[src/rtl/multdiv_defs.sv]
// Shared definitions for the multiply/divide unit: FSM encodings, decode opcodes
// and default sizes.
package multdiv_defs;

    localparam int MD_WIDTH = 32;
    localparam int MD_CNT_W = 6;

    typedef enum logic [1:0] {
        IDLE     = 2'd0,
        MULT_RUN = 2'd1,
        DIV_RUN  = 2'd2,
        DONE     = 2'd3
    } md_state_e;

    localparam logic [4:0] ALU_MUL = 5'b00110;
    localparam logic [4:0] ALU_DIV = 5'b00111;

    // Decode helper: returns {ctrl_MULT, ctrl_DIV} for an ALU opcode.
    function automatic logic [1:0] decode_ctrl(input logic [4:0] op);
        decode_ctrl = {op == ALU_MUL, op == ALU_DIV};
    endfunction

endpackage

[src/rtl/multdiv_counter.sv]
// Iteration counter for the multiply/divide unit; flags done once WIDTH steps
// have been taken.
module multdiv_counter #(
    parameter int WIDTH = 32,
    parameter int CNT_W = 6
) (
    input  logic clock,
    input  logic reset,
    input  logic clr_i,
    input  logic en_i,
    output logic done_o
);

    logic [CNT_W-1:0] count_q;

    // NOTE: the reset is synchronous, so it lives inside the clocked branch; all state
    // uses non-blocking assignments so every register samples pre-edge values.
    always_ff @(posedge clock) begin
        if (!reset) begin
            count_q <= '0;
        end else if (clr_i) begin
            count_q <= '0;
        end else if (en_i) begin
            count_q <= count_q + 1'b1;
        end
    end

    assign done_o = (count_q == CNT_W'(WIDTH));

endmodule

[src/rtl/multdiv_unit.sv]
// Multi-cycle signed multiply/divide: magnitude shift-add / restoring divide over
// WIDTH steps, sign and exceptions applied on the final edge.
module multdiv_unit
    import multdiv_defs::*;
#(
    parameter int WIDTH = MD_WIDTH,
    parameter int CNT_W = MD_CNT_W
) (
    input  logic             clock,
    input  logic             reset,
    input  logic [WIDTH-1:0] data_operandA,
    input  logic [WIDTH-1:0] data_operandB,
    input  logic             ctrl_MULT,
    input  logic             ctrl_DIV,
    output logic [WIDTH-1:0] data_result,
    output logic             data_exception,
    output logic             data_resultRDY
);

    localparam logic [WIDTH-1:0] MIN_WORD = {1'b1, {(WIDTH-1){1'b0}}};

    md_state_e          state_q;
    logic [WIDTH-1:0]   mag_a_q, mag_b_q;
    logic               neg_q, div_zero_q, div_ovf_q;
    logic [2*WIDTH-1:0] acc_q, acc_d;
    logic [WIDTH-1:0]   result_q, result_d;
    logic               exc_q, exc_d, rdy_q;

    logic               start, running, cnt_done;
    logic [WIDTH-1:0]   in_mag_a, in_mag_b;
    logic [2*WIDTH-1:0] shifted, prod_s;
    logic [WIDTH:0]     add_a, add_b, add_y;
    logic [WIDTH:0]     prod_top;
    logic [WIDTH-1:0]   quot_s;

    assign start    = ctrl_MULT | ctrl_DIV;
    assign running  = (state_q == MULT_RUN) || (state_q == DIV_RUN);
    assign in_mag_a = data_operandA[WIDTH-1] ? -data_operandA : data_operandA;
    assign in_mag_b = data_operandB[WIDTH-1] ? -data_operandB : data_operandB;

    multdiv_counter #(.WIDTH(WIDTH), .CNT_W(CNT_W)) u_counter (
        .clock  (clock),
        .reset  (reset),
        .clr_i  (start),
        .en_i   (running && !cnt_done),
        .done_o (cnt_done)
    );

    // One adder serves both ops: add multiplicand into the high word, or trial-subtract
    // the divisor from the left-shifted partial remainder.
    assign shifted = {acc_q[2*WIDTH-2:0], 1'b0};

    // NOTE: every signal written here gets a default first, so no path can infer a latch.
    always_comb begin
        add_a = {1'b0, acc_q[2*WIDTH-1:WIDTH]};
        add_b = {1'b0, mag_a_q};
        add_y = add_a + add_b;
        acc_d = acc_q;
        if (state_q == DIV_RUN) begin
            add_a = {1'b0, shifted[2*WIDTH-1:WIDTH]};
            add_b = {1'b0, mag_b_q};
            add_y = add_a - add_b;
            if (!add_y[WIDTH]) acc_d = {add_y[WIDTH-1:0], shifted[WIDTH-1:1], 1'b1};
            else               acc_d = shifted;
        end else if (acc_q[0]) begin
            acc_d = {add_y, acc_q[WIDTH-1:1]};
        end else begin
            acc_d = {1'b0, acc_q[2*WIDTH-1:1]};
        end
    end

    assign prod_s   = neg_q ? -acc_q : acc_q;
    assign prod_top = prod_s[2*WIDTH-1:WIDTH-1];
    assign quot_s   = neg_q ? -acc_q[WIDTH-1:0] : acc_q[WIDTH-1:0];

    always_comb begin
        result_d = quot_s;
        exc_d    = 1'b0;
        if (state_q == MULT_RUN) begin
            result_d = prod_s[WIDTH-1:0];
            exc_d    = !((&prod_top) || !(|prod_top));
        end else if (div_zero_q) begin
            result_d = '0;
            exc_d    = 1'b1;
        end else if (div_ovf_q) begin
            result_d = MIN_WORD;
            exc_d    = 1'b1;
        end
    end

    always_ff @(posedge clock) begin
        if (!reset) begin
            state_q    <= IDLE;
            mag_a_q    <= '0;
            mag_b_q    <= '0;
            neg_q      <= 1'b0;
            div_zero_q <= 1'b0;
            div_ovf_q  <= 1'b0;
            acc_q      <= '0;
            result_q   <= '0;
            exc_q      <= 1'b0;
            rdy_q      <= 1'b0;
        end else begin
            rdy_q <= 1'b0;
            if (start) begin
                state_q    <= ctrl_MULT ? MULT_RUN : DIV_RUN;
                mag_a_q    <= in_mag_a;
                mag_b_q    <= in_mag_b;
                neg_q      <= data_operandA[WIDTH-1] ^ data_operandB[WIDTH-1];
                div_zero_q <= (data_operandB == '0);
                div_ovf_q  <= (data_operandA == MIN_WORD) && (&data_operandB);
                acc_q      <= ctrl_MULT ? {{WIDTH{1'b0}}, in_mag_b} : {{WIDTH{1'b0}}, in_mag_a};
            end else begin
                case (state_q)
                    MULT_RUN, DIV_RUN: begin
                        if (!cnt_done) begin
                            acc_q <= acc_d;
                        end else begin
                            result_q <= result_d;
                            exc_q    <= exc_d;
                            rdy_q    <= 1'b1;
                            state_q  <= DONE;
                        end
                    end
                    DONE:    state_q <= IDLE;
                    default: state_q <= IDLE;
                endcase
            end
        end
    end

    assign data_result    = result_q;
    assign data_exception = exc_q;
    assign data_resultRDY = rdy_q;

endmodule

[config.mk]
export PLATFORM = asap7
export DESIGN_NAME = multdiv_unit
export DESIGN_NICKNAME = d
export VERILOG_FILES = /design/src/rtl/multdiv_defs.sv /design/src/rtl/multdiv_counter.sv /design/src/rtl/multdiv_unit.sv
export SDC_FILE = /design/constraint.sdc
export NUM_CORES = 1
export LEC_CHECK = 0
export ABC_AREA = 1
export BUFFER_PORTS_ARGS = -buffer_cell BUFx2_ASAP7_75t_R
export CAP_MARGIN = 20
export CELL_PAD_IN_SITES_DETAIL_PLACEMENT = 1
export CELL_PAD_IN_SITES_GLOBAL_PLACEMENT = 2
export CORE_MARGIN = 1.5
export CORE_UTILIZATION = 41
export CORNER = TC
export DETAILED_ROUTE_END_ITERATION = 10
export PLACE_DENSITY_LB_ADDON = 0.1
export SLEW_MARGIN = 5
export SYNTH_ARGS = -nofsm -noshare
export SYNTH_HDL_FRONTEND = slang
export SYNTH_HIERARCHICAL = 1
export SYNTH_MINIMUM_KEEP_SIZE = 0
export SYNTH_SLANG_ARGS = --single-unit
[constraint.sdc]
# times in ps, capacitances in fF
create_clock -name clock -period 720 [get_ports clock]
set_input_delay 36 -clock clock [delete_from_list [all_inputs] [get_ports clock]]
set_output_delay 36 -clock clock [all_outputs]
set_load 0.5 [all_outputs]
==> flow_summary.json, run 1 <==
{
  "status": "complete, no violations",
  "start_kind": "flip-flop",
  "hold_start": "data_operandA[7]",
  "core_area_um2": 675,
  "final_area_um2": 293,
  "fp.dieW_um": 29.1,
  "die_area_um2": 844,
  "drtIter0Drc": 294,
  "vias": 21650,
  "clock-sinks": 173,
  "placed_area_um2": 282,
  "worstPathArrival_ps": 583,
  "first_global_vias": 20196,
  "synth_area_um2": 278,
  "initial_utilization": 0.413,
  "cpMaxStageDelayCell": "DFFHQNx1",
  "fin_util": 0.435,
  "clkSlewWorstSetupHoldPaths_ps": 16,
  "worstMarginPinSlew_ps": 258,
  "worst_path_largest_cell_delay_ps": 96,
  "synth_cells": 2552,
  "antenna_cells": 0,
  "p_leak_nw": 259,
  "max_freq_mhz": 1920,
  "grt_overflow": 0,
  "cts_resized": 0,
  "maxCapViolCount": 0,
  "syn_nets": 2622,
  "critPathKind": "flip-flop to flip-flop",
  "cp_common_cell": "OAI21x1",
  "wl_per_cell_um": 3.10,
  "cp-startpoint": "acc_q[54]",
  "cts_root_buffer": "BUFx8",
  "ys_seq_area_frac": 0.181,
  "timing.rr.start": "acc_q[54]",
  "slew_headroom": 0.195,
  "ys_seq_elements": 173,
  "syn_to_final_growth_pct": 5.44,
  "ios": 102,
  "cts_tree": "done",
  "nFillCells": 4669,
  "gp_congestion": 0.601,
  "final_antenna_net_count": 0,
  "die_y_um": 29.1,
  "yosysWarnings": 33,
  "rsz0062_at_grt": "no",
  "drc_errors": 0,
  "clk_latency_ps": 86,
  "worstPathRequired_ps": 782,
  "setup_viol": 0,
  "setup_tns_ps": 0,
  "finalHoldViolations": 0,
  "port_buffers": 101,
  "path_cells": "INVx1 > AND2x2 > AO21x1 > AO21x1 > AOI21x1 > OAI21x1 > INVx1 > OAI21x1 > INVx2 > BUFx3 > AND3x1 > OAI21x1 > AOI21x1",
  "cts_buffers": 17,
  "min_period_ps": 521,
  "fin_nets": 2634,
  "mostFrequentLayoutCells": "334 x AO21x1, 310 x NAND2x1, 268 x NOR2x1, 254 x INVx1, 226 x AOI21x1",
  "grt.total_usage": 0.124,
  "rows": 96,
  "finClkSkew_ps": 8.70,
  "syn_avg_cell_area_um2": 0.109,
  "period_share": 0.723,
  "htree_levels": 4,
  "postSynth.asyncResetShare": 0,
  "wirelength_um": 8740,
  "cpLargestDelayFamily": "buffers and inverters",
  "drive_above_1_share": 0.283,
  "powerDensity_nw_per_um2": 3490,
  "slew_viol_final": 0,
  "vias_per_cell": 7.68,
  "hold_path_class": "primary input to flip-flop",
  "clockBufferDepth": 2,
  "crit_fanout": 32,
  "final_common_cell": "AO21x1",
  "hpwl_um": 7160,
  "crit_path_end_kind": "flip-flop",
  "ys_types": 46,
  "grt_pass1_wl_um": 12600,
  "synthFlopType": "DFFHQNx1",
  "vdd_drop_max_uv": 2220,
  "grt_max_degree": 87,
  "dr.pass1.iters": 4,
  "path_buf_inv": 4
}
[cells by family after synthesis]
| kind of cell | after synthesis | synth area share |
|---|---|---|
| AOI/OAI and AO/OA | 855 | 0.325 |
| buffers and inverters | 427 | 0.0875 |
| DFF | 173 | 0.181 |
| xor gates and xnor gates | 198 | 0.114 |
| adders and majority gates | 6 | 0.00335 |
| and+or+nand+nor | 893 | 0.289 |
[what timing repair did]
| item | CTS | global route |
|---|---|---|
| hold endpoints to repair | 32 | 0 |
| setup buffers | 0 | 0 |
| endpoints found under the setup margin | 0 | 0 |
| hold buffers | 35 | 0 |
[Yosys cell counts, types with 2 or more instances]
cell type / number / area (um2)
AO31x2: 2 / 0.467
AOI22x1: 3 / 0.437
AND4x1: 8 / 0.816
INVx2: 10 / 0.583
AOI21x1: 226 / 26.4
OA211x2: 25 / 2.92
DFFHQNx1: 173 / 50.4
AND5x1: 9 / 1.05
OR5x1: 2 / 0.233
XNOR2x1: 4 / 0.700
MAJx2: 4 / 0.525
AO22x1: 2 / 0.262
AND2x2: 173 / 15.1
BUFx2: 122 / 8.89
INVx1: 257 / 11.2
NOR2x2: 2 / 0.292
AO21x1: 334 / 29.2
AOI211x1: 6 / 1.05
NOR3x1: 12 / 1.92
NAND2x1: 310 / 27.1
BUFx3: 33 / 2.89
AOI221x1: 13 / 2.65
XNOR2x2: 52 / 8.34
NAND3x1: 5 / 0.802
OR2x2: 15 / 1.31
AO221x1: 2 / 0.292
XOR2x2: 142 / 22.8
NAND2x2: 3 / 0.437
OR4x1: 3 / 0.306
OR3x1: 38 / 3.32
OAI21x1: 121 / 14.1
NOR2x1: 268 / 23.4
OA21x2: 106 / 10.8
FAx1: 2 / 0.408
AO32x1: 13 / 1.52
AND3x1: 41 / 3.59
BUFx5: 2 / 0.233
[layout make-up]
type	count	area [um2]	share of cell area
multi-input cells	1952	204	0.694
flip-flops and latches	173	50.5	0.172
repair buffers	153	12.0	0.0410
inverters	267	11.9	0.0406
well taps	241	7.03	0.0239
clock buffers	23	6.65	0.0227
clock inverters	9	1.85	0.00631
[registers in the layout, indices dropped and copies added (netlist names)]
name / cells
acc_q: 64
data_exception: 1
data_result: 32
data_resultRDY: 1
div_ovf_q: 1
div_zero_q: 1
mag_a_q: 32
mag_b_q: 32
neg_q: 1
state_q: 2
u_counter/count_q: 6
[per-stage QoR]
| stage | power [mW] | worst slack (ps) | instances | hold WS (ps) |
|---|---|---|---|---|
| after global placement | 0.680 | 223 | 2749 | 57.4 |
| after global routing | 1.05 | 186 | 2818 | 0.845 |
| final | 1.03 | 199 | 2818 | 4.46 |
| after CTS | 1.03 | 212 | 2818 | 0.313 |
| after detailed placement | 0.684 | 223 | 2751 | 59.3 |
| after floorplan | 0.627 | 289 | 2552 | 43.5 |
[power by group]
part	switching (mW)	internal [mW]
registers	0.0348	0.305
clock network	0.141	0.204
logic	0.194	0.147
[worst reg2reg max path, stage delays in order (launching register included)]
cell	delay, ps
DFFHQNx1	96
INVx1	43
AND2x2	34
AO21x1	25
AO21x1	29
AOI21x1	22
OAI21x1	13
INVx1	13
OAI21x1	15
INVx2	65
BUFx3	84
AND3x1	31
OAI21x1	12
AOI21x1	18
[final timing paths]
path / endpoint / slack [ps] / depth (start not counted)
max: acc_q[44] / 199 / 13
min: mag_a_q[7] / 4 / 4
max reg2reg: acc_q[44] / 199 / 13
min reg2reg: u_counter/count_q[3] / 59 / 1
[metal layers]
| layer | vias up | track usage | wire [um] |
|---|---|---|---|
| M6 | 0 | 0 | 0 |
| M2 | 12377 | 0.291 | 3710 |
| M5 | 0 | 0.0174 | 139 |
| M4 | 99 | 0.0228 | 428 |
| M7 | - | 0 | 0 |
| M1 | 8361 | - | - |
| M3 | 813 | 0.267 | 4460 |
Power figures use the tool's default switching activity.
==> run 2, diff against run 1 <==
Settings changed: ABC_AREA 1 to 0, CORE_UTILIZATION 41 to 37.
Clock period 720 ps to 420 ps, I/O delays scaled along.
==> run 2 against run 1 <==
Compared with the run above:
- clock-buffer cell count shrank 2
- largest power group is now combinational cells
- synthesized cell count fell by 14%
- first-iteration DRC count rose by 51%
- combinational power is 120% higher
- cell count up 0.25%
- clock skew barely moved
- wire length rose by 8.7%
- hold slack improved by 1.4 ps
- the flow now finishes with violations (setup timing)
- via count grew 9.3%
- sequential power increased by 62%
- critical endpoint is now data_exception
==> flow_summary.json, run 2 <==
{
  "status": "finished with violations",
  "violations": "setup timing",
  "worstPathArrival_ps": 535,
  "cts_tree": "done",
  "clkSlewWorstSetupHoldPaths_ps": 20,
  "ys_seq_area_frac": 0.191,
  "initial_utilization": 0.374,
  "setup_tns_ps": -718,
  "die_y_um": 29.7,
  "timing.rr.start": "acc_q[11]",
  "syn_to_final_growth_pct": 19.9,
  "cp-startpoint": "acc_q[11]",
  "place_ws_ps": -32.2,
  "rsz0062_at_grt": "yes",
  "clock-sinks": 173,
  "hold_path_class": "primary input to flip-flop",
  "powerDensity_nw_per_um2": 5890,
  "r2r_cells": 11,
  "period_share": 1.09,
  "worst_path_largest_cell_delay_ps": 64,
  "nFillCells": 4673,
  "yosysWarnings": 33,
  "ys_types": 43,
  "maxCapViolCount": 0,
  "worstPathRequired_ps": 497,
  "setup_viol": 33,
  "fp.dieW_um": 29.7,
  "final_antenna_net_count": 0,
  "yosysTopAreaCell": "DFFHQNx1",
  "wl_m2_um": 3870,
  "rrSetupSlack_ps": -39,
  "start_kind": "flip-flop",
  "antenna_cells": 0,
  "clk_latency_ps": 86,
  "vias": 23661,
  "htree_levels": 4,
  "largest_reg_flops": 64,
  "ys_seq_elements": 173,
  "fin_util": 0.448,
  "layout_setup_ws_ps": -38.7,
  "dr.pass1.iters": 4,
  "drc_errors": 0,
  "wl_per_cell_um": 3.36,
  "p_leak_nw": 329,
  "worst_r2r_endpoint": "data_exception",
  "clockBufferDepth": 2,
  "vdd_drop_max_uv": 4080,
  "fin_nets": 2636,
  "syn_nets": 2263,
  "ff_latch_area_um2": 50.5,
  "slew_headroom": 0.358,
  "ios": 102,
  "synth_top_area_frac": 0.191,
  "grt_pass1_wl_um": 13300,
  "whs_path_depth": 3,
  "ys_top_cells_by_area": "DFFHQNx1 19%, XNOR2x2 11%, OA211x2 6.7%",
  "min_period_ps": 459,
  "dr_wl_m3_um": 4760,
  "cpMaxStageDelayCell": "DFFHQNx1",
  "gp_congestion": 0.612,
  "finalHoldViolations": 0,
  "rows": 98,
  "vias_per_cell": 8.38,
  "multiInputGateArea_um2": 196,
  "crit_path_end_kind": "flip-flop",
  "synth_cells": 2193,
  "slew_viol_final": 0,
  "final_common_cell": "BUFx3",
  "cpLargestDelayFamily": "simple AND/OR/NAND/NOR gates",
  "grt_overflow": 0,
  "hold_start": "data_operandB[8]",
  "holdPathEnd": "mag_b_q[8]",
  "synthFlopType": "DFFHQNx1",
  "worstMarginPinSlew_ps": 205,
  "cts_buffers": 17,
  "worst_hold_slack_ps": 5.89,
  "cts_root_buffer": "BUFx8",
  "wirelength_um": 9500,
  "hpwl_um": 7740,
  "crit_fanout": 4,
  "first_global_vias": 21116,
  "grt.total_usage": 0.124,
  "top_register": "acc_q",
  "postSynth.asyncResetShare": 0,
  "synth_area_um2": 264,
  "synthTopCellsByCount": "188 x XNOR2x2, 182 x AND2x2, 173 x DFFHQNx1",
  "wl_m4_um": 692,
  "path_buf_inv": 1,
  "max_freq_mhz": 2180,
  "synth_most_common_cell": "XNOR2x2",
  "die_area_um2": 882,
  "finClkSkew_ps": 8.68,
  "mostFrequentLayoutCells": "347 x BUFx3, 188 x XNOR2x2, 170 x DFFHQNx1, 168 x AND2x2, 159 x NAND2x1",
  "p_total_mw": 1.86,
  "path_cells": "AND4x1 > AND5x2 > BUFx6f > AO31x2 > XNOR2x2 > OR4x1 > OR5x1 > OR5x1 > OR4x1 > OA31x2 > OA211x2",
  "critPathKind": "flip-flop to flip-flop",
  "port_buffers": 101,
  "drive_above_1_share": 0.546,
  "grt_max_degree": 90,
  "syn_avg_cell_area_um2": 0.120,
  "drtIter0Drc": 444,
  "core_area_um2": 706
}
==> run 2: cell type report <==
cell class,instances,area share
clock buffer,21,0.0194
clock inverter,11,0.00636
inverter,150,0.0211
timing repair buffer,526,0.152
tap,246,0.0227
sequential,173,0.160
multi-input combinational,1698,0.619
==> run 2: how the worst max path moves through the flow <==
| stage | cells after the start | end |
|---|---|---|
| 3_3_place_gp | 11 | data_exception |
| 5_1_grt | 11 | data_exception |
| 6_report | 11 | data_exception |
| 3_5_place_dp | 13 | acc_q[55] |
| 2_1_floorplan | 11 | data_exception |
| 4_1_cts | 11 | data_exception |
==> run 2: cells by family after synthesis <==
kind of cell             synth area share
buffers and inverters              0.0726
adder cells (fa/ha/maj)            0.0180
XOR/XNOR                            0.157
AND/OR/NAND/NOR                     0.272
AO/OA/AOI/OAI                       0.288
flip-flops                          0.191
==> run 2: routing by layer <==
| metal | track usage | up-vias | share of wire |
|---|---|---|---|
| M4 | 0.0255 | 150 | 0.073 |
| M7 | 0 | - | 0 |
| M5 | 0.0184 | 3 | 0.019 |
| M1 | - | 8652 | - |
| M6 | 0 | 0 | 0.00032 |
| M2 | 0.288 | 13625 | 0.41 |
| M3 | 0.264 | 1231 | 0.50 |
==> run 2: report_power, final <==
group | internal [mW] | switching [mW]
combinational | 0.384 | 0.354
clock | 0.327 | 0.247
sequential | 0.523 | 0.0282
==> run 2: metrics by stage <==
step                      instance area [um2]  std cells
after floorplan                           265       2193
after CTS                                 313       2802
final                                     316       2825
after detailed placement                  302       2742
after global routing                      316       2825
after global placement                    302       2742
==> run 2: repair_timing <==
item                       CTS  global route
gates resized for setup      6            39
setup buffers               13            17
pin swaps                   39            46
setup endpoints to repair   34            34
hold endpoints to repair    14             3
hold buffers                15             3
cloned                       0             5
==> run 2: worst register-to-register path: cells and delay by family (launching register included) <==
| family | cells | stage delay (ps) |
|---|---|---|
| compound gates | 3 | 78 |
| xor+xnor | 1 | 36 |
| buf+inv | 1 | 24 |
| flops | 1 | 64 |
| simple gates | 6 | 247 |
==> run 3, diff against run 2 <==
Settings changed: CAP_MARGIN 20 to 0, CORE_ASPECT_RATIO from default to 1.2, PLACE_DENSITY from default to 0.85, PLACE_DENSITY_LB_ADDON 0.1 to default.
==> run 3 against run 2 <==
Compared with the run above:
- the run still ends with setup timing unresolved
- worst setup slack better by 1.7 ps
- largest power group unchanged
- via count down 1.1%
- first-iteration DRC count is 36% higher
- highest routed layer is now M7
==> flow_summary.json, run 3 (synthesis results as in run 2) <==
{
  "finalHoldViolations": 0,
  "grt_pass1_wl_um": 12900,
  "vias_per_cell": 8.46,
  "antenna_cells": 0,
  "fp.dieW_um": 27.4,
  "status": "finished with violations",
  "slew_headroom": 0.342,
  "powerDensity_nw_per_um2": 5910,
  "worstPathArrival_ps": 533,
  "top_register": "acc_q",
  "hold_path_class": "primary input to flip-flop",
  "core_area_um2": 704,
  "final_antenna_net_count": 0,
  "setup_viol": 31,
  "cts_tree": "done",
  "syn_to_final_growth_pct": 19.0,
  "rows": 107,
  "cts_buffers": 17,
  "wl_m4_um": 752,
  "min_period_ps": 457,
  "drtIter0Drc": 606,
  "start_kind": "flip-flop",
  "crit_path_end_kind": "flip-flop",
  "first_global_vias": 21814,
  "drc_errors": 0,
  "wl_m2_um": 2990,
  "wirelength_um": 8920,
  "p_leak_nw": 326,
  "vias": 23396,
  "rsz0062_at_grt": "yes",
  "nFillCells": 4514,
  "hpwl_um": 7190,
  "largest_reg_flops": 64,
  "die_y_um": 32.3,
  "dr.pass1.iters": 4,
  "htree_levels": 4,
  "cts_root_buffer": "BUFx8",
  "multiInputGateArea_um2": 196,
  "slew_viol_final": 0,
  "clk_latency_ps": 88,
  "worstPathRequired_ps": 496,
  "place_ws_ps": -27.3,
  "final_common_cell": "BUFx3",
  "fin_util": 0.446,
  "wl_per_cell_um": 3.23,
  "crit_fanout": 5,
  "critPathKind": "flip-flop to flip-flop",
  "rrSetupSlack_ps": -37,
  "die_area_um2": 883,
  "clkSlewWorstSetupHoldPaths_ps": 18,
  "dr_wl_m3_um": 4860,
  "worst_r2r_endpoint": "data_exception",
  "mostFrequentLayoutCells": "328 x BUFx3, 188 x XNOR2x2, 170 x DFFHQNx1, 167 x AND2x2, 159 x NAND2x1",
  "dp_cells": 2681,
  "ff_latch_area_um2": 50.5,
  "gp_congestion": 0.635,
  "violations": "setup timing",
  "clockBufferDepth": 2,
  "worstMarginPinSlew_ps": 211,
  "grt_overflow": 0,
  "worst_hold_slack_ps": 6.17,
  "hold_start": "data_operandB[16]",
  "timing.rr.start": "acc_q[7]",
  "initial_utilization": 0.375,
  "holdPathEnd": "div_ovf_q",
  "layout_setup_ws_ps": -37.0,
  "grt_max_degree": 77,
  "maxCapViolCount": 0,
  "r2r_cells": 11,
  "max_freq_mhz": 2190,
  "finClkSkew_ps": 9.88,
  "clock-sinks": 173,
  "port_buffers": 101,
  "period_share": 1.09,
  "drive_above_1_share": 0.538,
  "ios": 102,
  "whs_path_depth": 4,
  "grt.total_usage": 0.118,
  "fin_cells": 2764,
  "vdd_drop_max_uv": 2920,
  "fin_nets": 2607
}
[run 3: changes by cell type in the layout (fill, tap and decap cells not counted), moves of 3 or more]
cell / previous run / this run
BUFx3: 347 / 328
BUFx6f: 57 / 49
BUFx10: 4 / 0
BUFx12f: 0 / 4
INVx1: 143 / 147
INVx2: 7 / 3
INVx5: 4 / 0
BUFx2: 119 / 116
[run 3: worst max-delay path, cell delays in order, from the launching register on]
cell	delay, ps
DFFHQNx1	57
AND4x1	43
AND5x2	51
BUFx6f	25
AO31x2	22
XNOR2x2	37
OR4x1	38
OR5x1	38
OR5x1	40
OR4x1	37
OA31x2	26
OA211x2	32
[run 3: how the worst max path moves through the flow]
stage / startpoint / endpoint / slack (ps) / depth (start not counted)
2_1_floorplan: acc_q[1] / data_exception / -29 / 11
3_3_place_gp: acc_q[3] / data_exception / -26 / 11
3_5_place_dp: acc_q[3] / data_exception / -27 / 11
4_1_cts: acc_q[7] / data_exception / -34 / 11
5_1_grt: acc_q[7] / data_exception / -44 / 11
6_report: acc_q[7] / data_exception / -37 / 11
[run 3: layout make-up]
cell class | count | area share
Multi-Input combinational cell | 1698 | 0.624
Sequential cell | 173 | 0.161
Timing Repair Buffer | 497 | 0.144
Inverter | 150 | 0.0210
Tap cell | 214 | 0.0199
Clock buffer | 17 | 0.0169
Clock inverter | 15 | 0.0130
[run 3: per-stage QoR]
stage	cell area, um2	TNS [ps]	power (mW)
6_report	314	-400	1.86
2_1_floorplan	265	-118	1.08
3_3_place_gp	298	-147	1.25
4_1_cts	312	-248	1.85
5_1_grt	314	-786	1.90
3_5_place_dp	298	-218	1.26
[run 3: routing by layer]
layer,track usage,share of wire
M2,0.233,0.34
M3,0.274,0.54
M4,0.0276,0.084
M5,0.0335,0.036
M6,0,0
M7,0,0.00011
[run 3: power by group]
group	switching, mW	total [mW]	internal [mW]
Clock	0.279	0.583	0.305
Sequential	0.0300	0.552	0.522
Combinational	0.347	0.720	0.373
[run 3: repair_timing]
action,CTS,global route
setup buffers,27,8
gates resized for setup,28,18
setup endpoints to repair,25,34
hold buffers,16,0
pin swaps,40,35
cloned,3,0
endpoints found under the hold margin,18,0
